<file path="src/rtl/square1_freq_sweep.sv">
// square1_freq_sweep: frequency sweep unit for square channel 1. It keeps a
// shadow copy of the 11-bit frequency and periodically adds or subtracts
// (shadow >> shift) to it under NR10 control.
// Latency: every output comes straight from a register, so each one reflects the
// clock edge that caused it.
// Backpressure: none. Strobes are taken on the cycle they are presented.
//
// Ports:
//   system_clock        single clock for all logic
//   reset               synchronous, active-low; clears all state
//   sweep_tick          one-cycle 128 Hz strobe
//   nr14_wr             one-cycle strobe: NR14 written this cycle
//   NR10                [6:4] period P, [3] negate, [2:0] shift S
//   NR13 / NR14         CPU frequency bytes (NR14[7] = trigger, [2:0] = freq high)
//   internal_NR13/14    swept frequency bytes presented to the wave generator
//   enable_square_wave  channel enable (0 = mute, drops on overflow)
//
// Optional build macro SWEEP_NEG_LOCKOUT_EN: after a sweep step has been taken
// in negate mode, clearing NR10[3] mutes the channel until the next trigger.

module square1_freq_sweep #(
   parameter int FREQ_W   = 11,
   parameter int FREQ_MAX = 2047
) (
   input  logic       system_clock,
   input  logic       reset,
   input  logic       sweep_tick,
   input  logic       nr14_wr,
   input  logic [7:0] NR10,
   input  logic [7:0] NR13,
   input  logic [7:0] NR14,
   output logic [7:0] internal_NR13,
   output logic [7:0] internal_NR14,
   output logic       enable_square_wave
);

   // Overflow limit at the widened calc width (one extra bit for the add carry).
   localparam logic [FREQ_W:0] MAX_V = (FREQ_W + 1)'(FREQ_MAX);

   // ---------------------------------------------------------------
   // Register decode
   // ---------------------------------------------------------------
   logic [2:0] sweep_period;
   logic       negate;
   logic [2:0] shift;
   logic       unused_nr10_bit;

   assign sweep_period    = NR10[6:4];
   assign negate          = NR10[3];
   assign shift           = NR10[2:0];
   assign unused_nr10_bit = NR10[7];

   // ---------------------------------------------------------------
   // State
   // ---------------------------------------------------------------
   logic [FREQ_W-1:0] shadow, shadow_d;
   logic [2:0]        timer, timer_d;        // 0 encodes a count of 8
   logic              sweep_en, sweep_en_d;
   logic              chan_en, chan_en_d;
   logic [4:0]        nr14_hi, nr14_hi_d;    // NR14[7:3] passthrough, latched on write
`ifdef SWEEP_NEG_LOCKOUT_EN
   logic              neg_used, neg_used_d;
`endif

   // ---------------------------------------------------------------
   // Sweep arithmetic
   // ---------------------------------------------------------------
   // Add/subtract is done one bit wider than the frequency, so an add that
   // leaves the legal range shows up as a value above MAX_V.  The subtract
   // path cannot go below zero, because delta never exceeds the value it is
   // taken from.
   function automatic logic [FREQ_W:0] calc_sum(input logic [FREQ_W-1:0] val,
                                                input logic [2:0]        sh,
                                                input logic              neg);
      logic [FREQ_W:0] ext;
      logic [FREQ_W:0] delta;
      ext   = {1'b0, val};
      delta = ext >> sh;
      return neg ? (ext - delta) : (ext + delta);
   endfunction

   logic              trig;
   logic              tick;
   logic [FREQ_W-1:0] load_val;
   logic [FREQ_W:0]   trig_sum;
   logic              trig_ovf;
   logic [FREQ_W:0]   cur_sum;
   logic              cur_ovf;
   logic [FREQ_W-1:0] cur_next;
   logic [FREQ_W:0]   sec_sum;
   logic              sec_ovf;

   assign trig     = nr14_wr & NR14[7];
   assign tick     = sweep_tick & ~trig;     // a trigger swallows a coincident tick
   assign load_val = FREQ_W'({NR14[2:0], NR13});

   // Check made against the value being loaded by a trigger.
   assign trig_sum = calc_sum(load_val, shift, negate);
   assign trig_ovf = !negate && (trig_sum > MAX_V);

   // First calc on the current shadow value.
   assign cur_sum  = calc_sum(shadow, shift, negate);
   assign cur_ovf  = !negate && (cur_sum > MAX_V);
   assign cur_next = cur_sum[FREQ_W-1:0];

   // Look-ahead calc on the value about to be written back. Only its
   // overflow flag is kept; the sum itself is thrown away.
   assign sec_sum  = calc_sum(cur_next, shift, negate);
   assign sec_ovf  = !negate && (sec_sum > MAX_V);

   // ---------------------------------------------------------------
   // Next-state logic
   // ---------------------------------------------------------------
   always_comb begin
      shadow_d   = shadow;
      timer_d    = timer;
      sweep_en_d = sweep_en;
      chan_en_d  = chan_en;
      nr14_hi_d  = nr14_hi;
`ifdef SWEEP_NEG_LOCKOUT_EN
      neg_used_d = neg_used;
`endif

      // Any write to NR14 refreshes the passthrough bits.
      if (nr14_wr) begin
         nr14_hi_d = NR14[7:3];
      end

      if (trig) begin
         shadow_d   = load_val;
         timer_d    = sweep_period;              // P==0 lands on the "8" encoding
         sweep_en_d = (sweep_period != 3'd0) || (shift != 3'd0);
         chan_en_d  = !((shift != 3'd0) && trig_ovf);
`ifdef SWEEP_NEG_LOCKOUT_EN
         neg_used_d = 1'b0;
`endif
      end else begin
         if (tick) begin
            if (timer != 3'd1) begin
               timer_d = timer - 3'd1;          // 0 (=8) wraps to 7
            end else begin
               timer_d = sweep_period;
               // A muted channel keeps its frequency frozen until retriggered.
               if (sweep_en && (sweep_period != 3'd0) && chan_en) begin
                  if (cur_ovf) begin
                     chan_en_d = 1'b0;
                  end else if (shift != 3'd0) begin
                     shadow_d = cur_next;
                     if (sec_ovf) begin
                        chan_en_d = 1'b0;
                     end
                  end
`ifdef SWEEP_NEG_LOCKOUT_EN
                  neg_used_d = negate;
`endif
               end
            end
         end
`ifdef SWEEP_NEG_LOCKOUT_EN
         // Leaving negate mode after a negate step has been taken mutes the channel.
         if (neg_used && !negate) begin
            chan_en_d = 1'b0;
         end
`endif
      end
   end

   // ---------------------------------------------------------------
   // State registers
   // ---------------------------------------------------------------
   always_ff @(posedge system_clock) begin
      if (!reset) begin
         shadow   <= '0;
         timer    <= 3'd0;
         sweep_en <= 1'b0;
         chan_en  <= 1'b0;
         nr14_hi  <= 5'd0;
`ifdef SWEEP_NEG_LOCKOUT_EN
         neg_used <= 1'b0;
`endif
      end else begin
         shadow   <= shadow_d;
         timer    <= timer_d;
         sweep_en <= sweep_en_d;
         chan_en  <= chan_en_d;
         nr14_hi  <= nr14_hi_d;
`ifdef SWEEP_NEG_LOCKOUT_EN
         neg_used <= neg_used_d;
`endif
      end
   end

   // ---------------------------------------------------------------
   // Outputs (all register-driven)
   // ---------------------------------------------------------------
   assign internal_NR13      = shadow[7:0];
   assign internal_NR14      = {nr14_hi, shadow[10:8]};
   assign enable_square_wave = chan_en;

endmodule
</file>
<file path="config.mk">
export PLATFORM = ihp-sg13g2
export DESIGN_NAME = square1_freq_sweep
export DESIGN_NICKNAME = d
export VERILOG_FILES = /design/src/rtl/square1_freq_sweep.sv
export SDC_FILE = /design/constraint.sdc
export NUM_CORES = 1
export LEC_CHECK = 0
export BUFFER_PORTS_ARGS = -buffer_cell sg13g2_buf_4
export CORE_MARGIN = 20
export CORE_UTILIZATION = 55
export DETAILED_ROUTE_END_ITERATION = 16
export PLACE_DENSITY = 0.72
export SYNTH_ARGS = -nofsm -noshare
export SYNTH_HDL_FRONTEND = slang
export SYNTH_SLANG_ARGS = --single-unit
</file>
<file path="constraint.sdc">
create_clock -name system_clock -period 6.79 [get_ports system_clock]
set_input_delay 1.358 -clock system_clock [delete_from_list [all_inputs] [get_ports system_clock]]
set_output_delay 1.358 -clock system_clock [all_outputs]
set_load 0.005 [all_outputs]
</file>
# After elaboration in Yosys (flattened, before gate mapping)
# Cells that the tools add are included.
[word_totals]
out_inout_bits = 17
regBits = 21
elab_cells = 61
in_bits = 28
[classes]
n_bitwise = 3
n_eq_ne = 3
n_shift = 3
order_cmp = 3
muxes = 19
n_reduce_logical = 18
n_addsub = 7
[op_table]
columns = ["cell", "count"]
rows = [
  ["11-bit two-way mux", 6],
  ["11-bit by 12-bit adder with 12-bit output", 3],
  ["12-bit by 11-bit > comparator with 1-bit output (second input constant)", 3],
  ["12-bit two-way mux", 3],
  ["11-bit by 3-bit right shift with 12-bit output", 3],
  ["11-bit by 12-bit subtractor with 12-bit output", 3],
  ["3-bit nonzero test", 4],
  ["5-bit AND reduction", 2],
  ["3-bit two-way mux", 3],
  ["1-bit two-way mux", 7],
  ["1-bit logical AND", 6],
  ["2-bit nonzero test", 3],
  ["2-bit != test (second input constant)", 2],
  ["3-bit by 1-bit != test with 1-bit output (second input constant)", 1],
  ["3-bit by 1-bit subtractor with 3-bit output (second input constant)", 1],
  ["1-bit AND", 2],
  ["1-bit zero test", 2],
  ["1-bit logical OR", 1],
  ["1-bit inverter", 1],
]

# Longest topological paths before layout
# Gate-level depths: netlist of run 1.
[depth]
word_depth = 15
depth_mapped = 27
depth_no_buf = 18

# Least setup slack after synthesis of run 1
# OpenSTA, ideal clock, no wires.
[synth_path]
path_type = "input -> register"
from = "input NR10[0]"
to = "register chan_en, in the netlist enable_square_wave"
setup_ps = 138
required_time_ps = 6652
t_arrival_ps = 4450
cell_stages = 22
setup_slack_ps = 2202
n_path_buf = 4
path_cell_list = "buf_16 buf_16 mux4_1 mux2_1 buf_4 or3_2 nor4_2 a21oi_2 xor2_1 xnor2_1 mux2_1 a21o_1 nor4_2 mux4_1 nor2b_2 and4_1 buf_8 nand2b_2 a221oi_1 nor4_1 or3_1 a221oi_1"
[synth_via]
elab_chain_len = 10
elab_cells_between_ends = 29
classes_between = "add/sub: 6; order compare: 3; shift: 3; mux: 8; reduce/logical: 9"
[synth_rtl]
columns = ["item", "line", "rtl"]
rows = [
  ["from (decl)", "29", "input logic [7:0] NR10,"],
  ["11-bit by 3-bit right shift with 12-bit output", "78", "delta = ext >> sh;"],
  ["11-bit by 12-bit adder with 12-bit output / 11-bit by 12-bit subtractor with 12-bit output (equally long branches)", "79", "return neg ? (ext - delta) : (ext + delta);"],
  ["12-bit two-way mux", "79", ""],
  ["11-bit by 3-bit right shift with 12-bit output / 12-bit by 11-bit > comparator with 1-bit output (equally long branches)", "78, 103", ""],
  ["11-bit by 12-bit adder with 12-bit output, or another cell as far along", "79", ""],
  ["12-bit two-way mux / 1-bit two-way mux (equally long branches)", "79, 145", ""],
  ["12-bit by 11-bit > comparator with 1-bit output / 1-bit two-way mux (equally long branches)", "109, 144", ""],
  ["1-bit logical AND / 1-bit two-way mux (equally long branches)", "109, 139", ""],
  ["3-bit nonzero test (no source line) / 1-bit two-way mux (equally long branches)", "--", ""],
  ["5-bit AND reduction (no source line) / 1-bit two-way mux (equally long branches)", "--", ""],
  ["to (signal assigned)", "185", "chan_en <= chan_en_d;"],
  ["to (decl)", "59", "logic chan_en, chan_en_d;"],
]
# Parallel ways exist; a longest one is shown, timed or not. The select of a mux whose other input is x is not followed.
# A chain may end at the register's enable or synchronous reset.

# Worst setup path after layout of run 1
[layout_path]
from = "input NR10[0]"
to = "register shadow[2]"
[layout_via]
elab_chain_len = 9
elab_cells_between_ends = 16
classes_between = "add/sub: 2; order compare: 1; eq/ne: 1; shift: 1; mux: 7; reduce/logical: 4"
[layout_rtl]
columns = ["item", "line", "rtl"]
rows = [
  ["branches (longest 9 deep; another with 11-bit by 12-bit adder with 12-bit output)", "--", ""],
  ["to (signal assigned)", "182", "shadow <= shadow_d;"],
  ["to (decl)", "56", "logic [FREQ_W-1:0] shadow, shadow_d;"],
]
# Several ways; the timed one is not identified. The select of a mux whose other input is x is not followed.

==> run_results.csv, run 1 <==
group,metric,value,unit
clock_network,cts_htree_levels,2,
layout,n_antenna_cell,0,
clock_network,path_clk_slew,0.04,ns
power,seqPwrFrac,0.264,
timing,period_minus_slack,5.54,ns
die,die_h,167,um
routing,wl_per_cell,26.4,um
routing,ant_nets,0,
die,tap_cells,0,
synth,ys_types,44,
routing,drtIter0Drc,415,
setup_path,ff2ff_path_depth,22,
power,power.internal,0.390,mW
layout,area_delta_synth_final,5.05,%
routing,route.vias.total,5535,
power,clkPwrFrac,0.089,
routing,wirelength,21100,um
synth,syn_inst,751,
setup_path,crit_fanout,8,
synth,synth_warnings,1,
synth,synth-seq-cells,21,
clock_network,clockRootBuffer,"buf_4",
global_route,grt_max_degree,9,
clock_network,cts_tree,"built",
clock_network,cts_sinks,21,
timing,setup_slack,1.25,ns
power,p_sw_frac,0.444,
clock_network,cts_resized,0,
timing,worstMarginPinSlew,0.645,ns
flow_run,maxCapViolations,0,
synth,yosysSeqAreaShare,0.116,
synth,synth_area,8870,um^2
timing,max_freq,0.180,GHz
placed_design,post_dp_cell_area,9230,um^2
global_route,track_usage,0.101,
die,dieWidth,167,um
setup_path,cp_cell_sequence,"buf_4, buf_1, mux2_2, mux4_1, buf_1, or3_2, a221oi_1, nand2b_1, o21ai_1, o21ai_1, buf_1, a21oi_1, o21ai_1, nand2_1, a21oi_1, nor3_1, nor3_1, buf_1, mux2_1, nor2_1, a21oi_1, nor2_1",
placed_design,hpwl,17500,um
setup_path,end_kind,"flop",
power,power,0.702,mW
timing,finalHoldViolations,0,
layout,most-common-layout-cells,"nor2_1 (84), nand2_1 (69), a21oi_1 (61), buf_1 (55), o21ai_1 (49)",
timing,fin_setup_tns,0,ns
power,vdd_drop_max,0.00141,V
global_route,grt_pass1_vias,5336,
timing,rsz0062_at_grt,"false",
global_route,gr-total-overflow,0,
global_route,antenna_found_initial,0,
timing,fin_crit_sh,0.816,
timing,maxSlewViolCount,0,
clock_network,cts_buffer_depth,2,
routing,drc,0,
power,combPwrFrac,0.646,
routing,drt-vias-per-instance,6.92,
placed_design,pre_cts_slack,1.12,ns
setup_path,critical_path.most_common_cell,"buf_1",
routing,drtPass1Iterations,5,
die,rows,32,
timing,relSlewSlack,0.743,
timing,drv_fanout,0,
setup_path,critical_path_required,6.87,ns
setup_path,crit_arrival,5.62,ns
die,initial_core_util,0.579,
layout,num-fill-cells,894,
synth,synth-main-ff-cell,"dfrbpq_1",
timing,fin_worst_skew,0.00709,ns
die,core_area,15300,um^2
min_path,whs_path_depth,2,
layout,fin_area,9320,um^2
clock_network,clk_latency,0.20,ns
layout,drive_above_1_share,0.0850,
power,power_per_cell_area,75.3,nW/um^2
setup_path,cp_slowest_cell,"nor3_1",
die,die-area,27900,um^2
placed_design,io_buffers,43,
clock_network,cts_setup_buffers,0,
die,pin_count,45,
layout,layout_commonest_cell,"nor2_1",
synth,avgSynthCellArea,11.8,um^2
clock_network,cts_inserted_buffers,5,
power,leakage,413,nW
clock_network,ctsHoldBuffers,0,
layout,final_core_util,0.608,
placed_design,place_congestion,0.526,
status,outcome,"finished, final reports clean",
min_path,worstHoldPathType,"reg2reg",
timing,finalSetupViolations,0,
setup_path,start_kind,"primary input",
setup_path,path_class,"in2reg",
setup_path,cp_slowest_stage_delay,0.53,ns
global_route,grt_first_pass_wirelength,33900,um
power,p_sw,0.312,mW
layout,nNetsFinal,827,
-- critical path, delay by kind of cell --
family,cells,cell delay (ns)
muxes,3,0.69
buffers and inverters,5,0.91
and+or+nand+nor,7,1.31
AOI/OAI and AO/OA,7,1.33
-- cell families after synthesis --
logic type / synth area share
AO/OA/AOI/OAI: 0.204
XOR/XNOR: 0.0622
buffers and inverters: 0.108
flip-flops: 0.116
multiplexers: 0.128
other: 0.000818
AND/OR/NAND/NOR: 0.382
-- per-layer routing --
metal,wire [um],vias to the layer above,track usage
Metal2,10500,2536,0.256
Metal4,1330,4,0.00273
Metal3,9260,218,0.155
Metal1,-,2777,-
Metal5,24,-,0
-- stage by stage --
stage / instances / hold WS, ns
final: 800 / 0.310
after global routing: 800 / 0.343
after CTS: 800 / 0.315
after detailed placement: 792 / 0.301
after global placement: 792 / 0.296
after floorplan: 771 / 0.291
-- cells in the mapped netlist, drive strengths merged, types with 18 or more instances --
library cell   n  area [um^2]
xnor2         25          363
buf           77          809
o21ai         49          445
inv           27          149
and2          27          245
nand3         27          245
nand4         18          196
nor2          85          621
mux2          35          639
nand2         70          512
a21oi         64          597
nor3          33          314
nand2b        22          205
a221oi        25          363
dfrbpq        21         1030
-- layout make-up --
| class | instances | area, um^2 | share of cell area |
|---|---|---|---|
| clock buffer | 5 | 72.6 | 0.00779 |
| clock inverter | 3 | 16.3 | 0.00175 |
| inverter | 27 | 149 | 0.0160 |
| multi-input combinational | 625 | 6880 | 0.738 |
| sequential | 21 | 1030 | 0.110 |
| tie | 21 | 152 | 0.0163 |
| timing repair buffer | 98 | 1020 | 0.110 |
-- flip-flops by register name (all words and copies together) (netlist names) --
signal              count
nr14_hi                 5
enable_square_wave      1
shadow                 11
timer                   3
sweep_en                1
-- power by group through the flow --
stage | combinational, mW | sequential, mW | clock (mW)
global placement | 0.435 | 0.188 | 0
global route | 0.500 | 0.186 | 0.0698
CTS | 0.447 | 0.185 | 0.0647
detailed placement | 0.445 | 0.188 | 0
finish | 0.454 | 0.186 | 0.0627
floorplan | 0.361 | 0.184 | 0
-- final timing paths --
path	from	end	slack, ns
setup / recovery	NR10[0]	shadow[2]	1.25
setup reg to reg	shadow[6]	shadow[2]	2.40
hold / removal	nr14_hi[2]	nr14_hi[2]	0.31
hold reg to reg	nr14_hi[2]	nr14_hi[2]	0.31
(Power assumes the default switching activity.)
==> run 2: changes to the inputs <==
--- a/config.mk
+++ b/config.mk
@@ -9,7 +9,7 @@
 export CORE_MARGIN = 20
 export CORE_UTILIZATION = 55
 export DETAILED_ROUTE_END_ITERATION = 16
-export PLACE_DENSITY = 0.72
+export PLACE_DENSITY = 0.75
 export SYNTH_ARGS = -nofsm -noshare
 export SYNTH_HDL_FRONTEND = slang
 export SYNTH_SLANG_ARGS = --single-unit
==> constraint.sdc (replaced) <==
create_clock -name system_clock -period 5 [get_ports system_clock]
set_input_delay 1 -clock system_clock [delete_from_list [all_inputs] [get_ports system_clock]]
set_output_delay 1 -clock system_clock [all_outputs]
set_load 0.005 [all_outputs]
==> run_results.csv, run 2 (synthesized netlist as in run 1, its figures left out) <==
group,metric,value,unit
status,outcome,"finished, final reports clean",
setup_path,cp_cell_sequence,"buf_4, buf_1, buf_1, mux2_1, o21ai_1, a22oi_1, nor4_2, a21oi_2, xor2_1, xnor2_1, buf_1, nor4_1, a21o_1, nor4_2, mux4_1, nor2b_2, and4_1, nand2b_2, a221oi_1, nor4_1, or3_1, a221oi_1",
global_route,track_usage,0.103,
power,power_per_cell_area,103,nW/um^2
power,seqPwrFrac,0.259,
timing,rsz0062_at_grt,"false",
placed_design,hpwl,18000,um
flow_run,maxCapViolations,0,
timing,fin_setup_tns,0,ns
clock_network,path_clk_slew,0.05,ns
setup_path,critical_path.most_common_cell,"buf_1",
setup_path,path_class,"in2reg",
routing,ant_nets,0,
routing,drc,0,
global_route,antenna_found_initial,0,
die,die_h,167,um
clock_network,ctsHoldBuffers,0,
power,power.internal,0.540,mW
routing,drtPass1Iterations,5,
min_path,worstHoldPathType,"reg2reg",
power,leakage,408,nW
routing,drt-vias-per-instance,7.21,
die,dieWidth,167,um
routing,drtIter0Drc,563,
die,tap_cells,0,
layout,area_delta_synth_final,6.46,%
timing,setup_slack,0.301,ns
timing,period_minus_slack,4.70,ns
min_path,whs_path_depth,2,
setup_path,start_kind,"primary input",
global_route,gr-total-overflow,0,
clock_network,clk_latency,0.20,ns
timing,finalHoldViolations,0,
timing,max_freq,0.213,GHz
layout,drive_above_1_share,0.0845,
global_route,grt_max_degree,9,
layout,nNetsFinal,844,
setup_path,critical_path_buf_inv_count,4,
timing,fin_crit_sh,0.940,
global_route,grt_pass1_vias,5438,
die,pin_count,45,
clock_network,cts_htree_levels,2,
layout,largest_register_ffs,11,
routing,route.vias.total,5891,
clock_network,cts_buffer_depth,2,
die,die-area,27900,um^2
timing,fin_worst_skew,0.00808,ns
setup_path,crit_fanout,8,
setup_path,cp_top_family,"simple AND/OR/NAND/NOR gates",
setup_path,end_kind,"flop",
layout,layout_commonest_cell,"nor2_1",
power,vdd_drop_max,0.00223,V
global_route,grt_first_pass_wirelength,34800,um
placed_design,place_congestion,0.526,
timing,worstMarginPinSlew,0.422,ns
setup_path,cp_slowest_cell,"nor4_2",
setup_path,crit_arrival,4.76,ns
power,combPwrFrac,0.657,
placed_design,pre_cts_slack,0.0980,ns
die,initial_core_util,0.579,
clock_network,cts_inserted_buffers,5,
clock_network,cts_sinks,21,
layout,top_regs,"shadow (11), nr14_hi (5), timer (3)",
timing,drv_fanout,0,
setup_path,cp_slowest_stage_delay,0.29,ns
clock_network,cts_tree,"built",
timing,maxSlewViolCount,0,
clock_network,clockRootBuffer,"buf_4",
timing,relSlewSlack,0.832,
die,core_area,15300,um^2
layout,most-common-layout-cells,"nor2_1 (84), buf_1 (71), nand2_1 (69), a21oi_1 (61), o21ai_1 (49)",
layout,n_antenna_cell,0,
setup_path,path_depth,22,
routing,wl_per_cell,27.1,um
die,rows,32,
setup_path,ff2ff_path_depth,21,
power,p_sw_frac,0.446,
power,p_sw,0.435,mW
power,clkPwrFrac,0.084,
setup_path,critical_path_required,5.06,ns
timing,finalSetupViolations,0,
placed_design,io_buffers,43,
routing,wirelength,22100,um
layout,top_register,"shadow",
==> run 2: cell count changes in the layout (fill, tap and decap cells not counted), sizes merged <==
cell,before,now
buf,103,120
==> run 2: worst min-delay path, stage by stage, from the launching register on <==
cell      delay (ns)
dfrbpq_1        0.18
nand2b_1        0.04
a21oi_1         0.05
==> run 2: timing repair <==
action | in CTS | in global routing
gates resized for setup | 0 | 0
endpoints found under the setup margin | 0 | 1
setup buffers | 0 | 8
==> run 2: layer usage <==
metal	track usage	vias to the layer above	routed length [um]
Metal1	-	2811	-
Metal2	0.269	2719	10700
Metal3	0.153	357	9540
Metal4	0.00353	4	1890
Metal5	0	-	28
==> run 2: per-stage QoR <==
step           total power [mW]  cell area, um^2  utilization  hold WS (ns)  std cells
2_1_floorplan             0.740             9020            -         0.291        771
3_3_place_gp              0.853             9300        0.607         0.296        801
3_5_place_dp              0.871             9300        0.607         0.303        801
4_1_cts                   0.955             9390        0.613         0.316        809
5_1_grt                    1.04             9450        0.616         0.332        817
6_report                  0.976             9450        0.616         0.314        817
==> run 2: path summary, 6_finish.rpt <==
check,from,slack (ns),end
max,NR10[0],0.30,enable_square_wave
min,nr14_hi[1],0.31,nr14_hi[1]
max reg2reg,shadow[6],0.82,enable_square_wave
min reg2reg,nr14_hi[1],0.31,nr14_hi[1]
==> run 2: area by class of cell <==
cell class              instances  area (um^2)
multi-input cells             625         6880
fillers                       876         5880
repair buffers                115         1150
flip-flops and latches         21         1030
tie cells                      21          152
inverters                      27          149
clock buffers                   5         72.6
clock inverters                 3         16.3
==> run 2: power groups by stage <==
stage,clock [mW],combinational (mW),sequential (mW)
2_1_floorplan,0,0.490,0.250
3_3_place_gp,0,0.598,0.255
3_5_place_dp,0,0.616,0.255
4_1_cts,0.0837,0.619,0.252
5_1_grt,0.0905,0.693,0.253
6_report,0.0822,0.641,0.253
==> run 3: changes to the inputs <==
--- a/config.mk
+++ b/config.mk
@@ -9,7 +9,7 @@
 export CORE_MARGIN = 20
 export CORE_UTILIZATION = 55
 export DETAILED_ROUTE_END_ITERATION = 16
-export PLACE_DENSITY = 0.75
+export PLACE_DENSITY = 0.72
 export SYNTH_ARGS = -nofsm -noshare
 export SYNTH_HDL_FRONTEND = slang
 export SYNTH_SLANG_ARGS = --single-unit
==> constraint.sdc (replaced) <==
create_clock -name system_clock -period 5.59 [get_ports system_clock]
set_input_delay 1.118 -clock system_clock [delete_from_list [all_inputs] [get_ports system_clock]]
set_output_delay 1.118 -clock system_clock [all_outputs]
set_load 0.005 [all_outputs]
==> run_results.csv, run 3 (synthesized netlist as in run 1, its figures left out) <==
group,metric,value,unit
timing,maxSlewViolCount,0,
layout,fin_area,9370,um^2
setup_path,path_class,"in2reg",
timing,hold_slack,0.317,ns
clock_network,cts_tree,"built",
routing,drc,0,
power,power_per_cell_area,91.8,nW/um^2
setup_path,crit_arrival,5.12,ns
setup_path,r2r-end,"enable_square_wave",
die,die_h,167,um
layout,layout_commonest_cell,"nor2_1",
placed_design,hpwl,17800,um
setup_path,critical_path.most_common_cell,"a221oi_1",
timing,drv_fanout,0,
setup_path,cp_slowest_cell,"a221oi_1",
routing,wirelength,21300,um
clock_network,clk_latency,0.20,ns
power,p_sw,0.383,mW
routing,ant_nets,0,
clock_network,cts_resized,0,
layout,num-fill-cells,868,
setup_path,crit_fanout,7,
clock_network,cts_setup_buffers,0,
setup_path,r2r_start,"shadow[3]",
global_route,grt_pass1_vias,5246,
layout,fin_cells,806,
min_path,worstHoldStart,"nr14_hi[3]",
clock_network,clockRootBuffer,"buf_4",
die,pin_count,45,
setup_path,critical_path_required,5.65,ns
placed_design,pre_cts_slack,0.420,ns
power,combPwrFrac,0.653,
die,tap_cells,0,
setup_path,r2r_setup_slack,1.40,ns
global_route,track_usage,0.100,
setup_path,critPathLaunch,"NR10[0]",
die,core_area,15300,um^2
timing,setup_slack,0.526,ns
clock_network,cts_htree_levels,2,
routing,route.vias.total,5609,
power,power,0.860,mW
placed_design,place_congestion,0.527,
timing,finalSetupViolations,0,
timing,period_minus_slack,5.06,ns
global_route,antenna_found_initial,0,
layout,final_core_util,0.611,
die,die-area,27900,um^2
setup_path,ff2ff_path_depth,21,
min_path,whs_path_depth,2,
routing,drt-vias-per-instance,6.96,
clock_network,path_clk_slew,0.05,ns
timing,fin_crit_sh,0.906,
layout,top_register,"shadow",
clock_network,ctsHoldBuffers,0,
layout,most-common-layout-cells,"nor2_1 (84), nand2_1 (69), a21oi_1 (61), buf_1 (61), o21ai_1 (49)",
layout,seq_area,1030,um^2
flow_run,maxCapViolations,0,
layout,nNetsFinal,833,
die,initial_core_util,0.579,
placed_design,placed_cells,798,
setup_path,cp_cell_sequence,"buf_4, buf_1, mux2_2, mux4_1, or3_2, a221oi_1, nand2b_1, o21ai_1, o21ai_1, buf_1, a21oi_2, mux2_1, a21o_2, nand4_1, nor4_2, and4_1, nand2b_2, a221oi_1, nor4_1, or3_1, a221oi_1",
layout,area_delta_synth_final,5.54,%
die,rows,32,
clock_network,cts_sinks,21,
routing,wl_per_cell,26.4,um
timing,relSlewSlack,0.846,
status,outcome,"finished, final reports clean",
routing,drtIter0Drc,400,
global_route,grt_max_degree,9,
power,vdd_drop_max,0.00212,V
min_path,hold_path_end,"nr14_hi[3]",
layout,top_regs,"shadow (11), nr14_hi (5), timer (3)",
clock_network,cts_buffer_depth,2,
die,dieWidth,167,um
layout,drive_above_1_share,0.0844,
timing,worstMarginPinSlew,0.385,ns
clock_network,cts_inserted_buffers,5,
timing,rsz0062_at_grt,"false",
layout,n_antenna_cell,0,
power,p_sw_frac,0.445,
power,leakage,417,nW
timing,max_freq,0.197,GHz
min_path,worstHoldPathType,"reg2reg",
layout,multi_input_area,6880,um^2
routing,drtPass1Iterations,5,
placed_design,post_dp_cell_area,9280,um^2
timing,fin_worst_skew,0.00579,ns
setup_path,end_kind,"flop",
placed_design,io_buffers,43,
global_route,gr-total-overflow,0,
timing,finalHoldViolations,0,
power,seqPwrFrac,0.262,
setup_path,start_kind,"primary input",
global_route,grt_first_pass_wirelength,33900,um
setup_path,cp_slowest_stage_delay,0.35,ns
power,power.internal,0.477,mW
timing,fin_setup_tns,0,ns
layout,largest_register_ffs,11,
power,clkPwrFrac,0.085,
==> run 3: how the worst max path moves through the flow <==
stage                               to
floorplan           enable_square_wave
global placement    enable_square_wave
detailed placement  enable_square_wave
CTS                 enable_square_wave
global route        enable_square_wave
finish              enable_square_wave
==> run 3: final cells by class <==
cell class / count / share of cell area
inverters: 27 / 0.0159
clock inverters: 3 / 0.00174
clock buffers: 5 / 0.00775
multi-input cells: 625 / 0.735
tie cells: 21 / 0.0163
flip-flops and latches: 21 / 0.110
repair buffers: 104 / 0.114
==> run 3: routing by layer <==
metal,up-vias,global-route usage,wire (um)
Metal4,4,0.00561,1620
Metal2,2553,0.258,10500
Metal5,-,0,8
Metal1,2788,-,-
Metal3,264,0.151,9140
==> run 3: power by group through the flow <==
stage / registers, mW / logic [mW] / clock network [mW]
CTS: 0.225 / 0.553 / 0.0744
floorplan: 0.224 / 0.439 / 0
global route: 0.226 / 0.616 / 0.0793
finish: 0.225 / 0.562 / 0.0731
detailed placement: 0.228 / 0.550 / 0
global placement: 0.228 / 0.533 / 0
==> run 3: worst max-delay path, delay by kind of cell <==
family | cells | cell delay [ns]
and+or+nand+nor | 8 | 1.40
AOI/OAI and AO/OA | 7 | 1.37
buffers and inverters | 3 | 0.48
muxes | 3 | 0.75
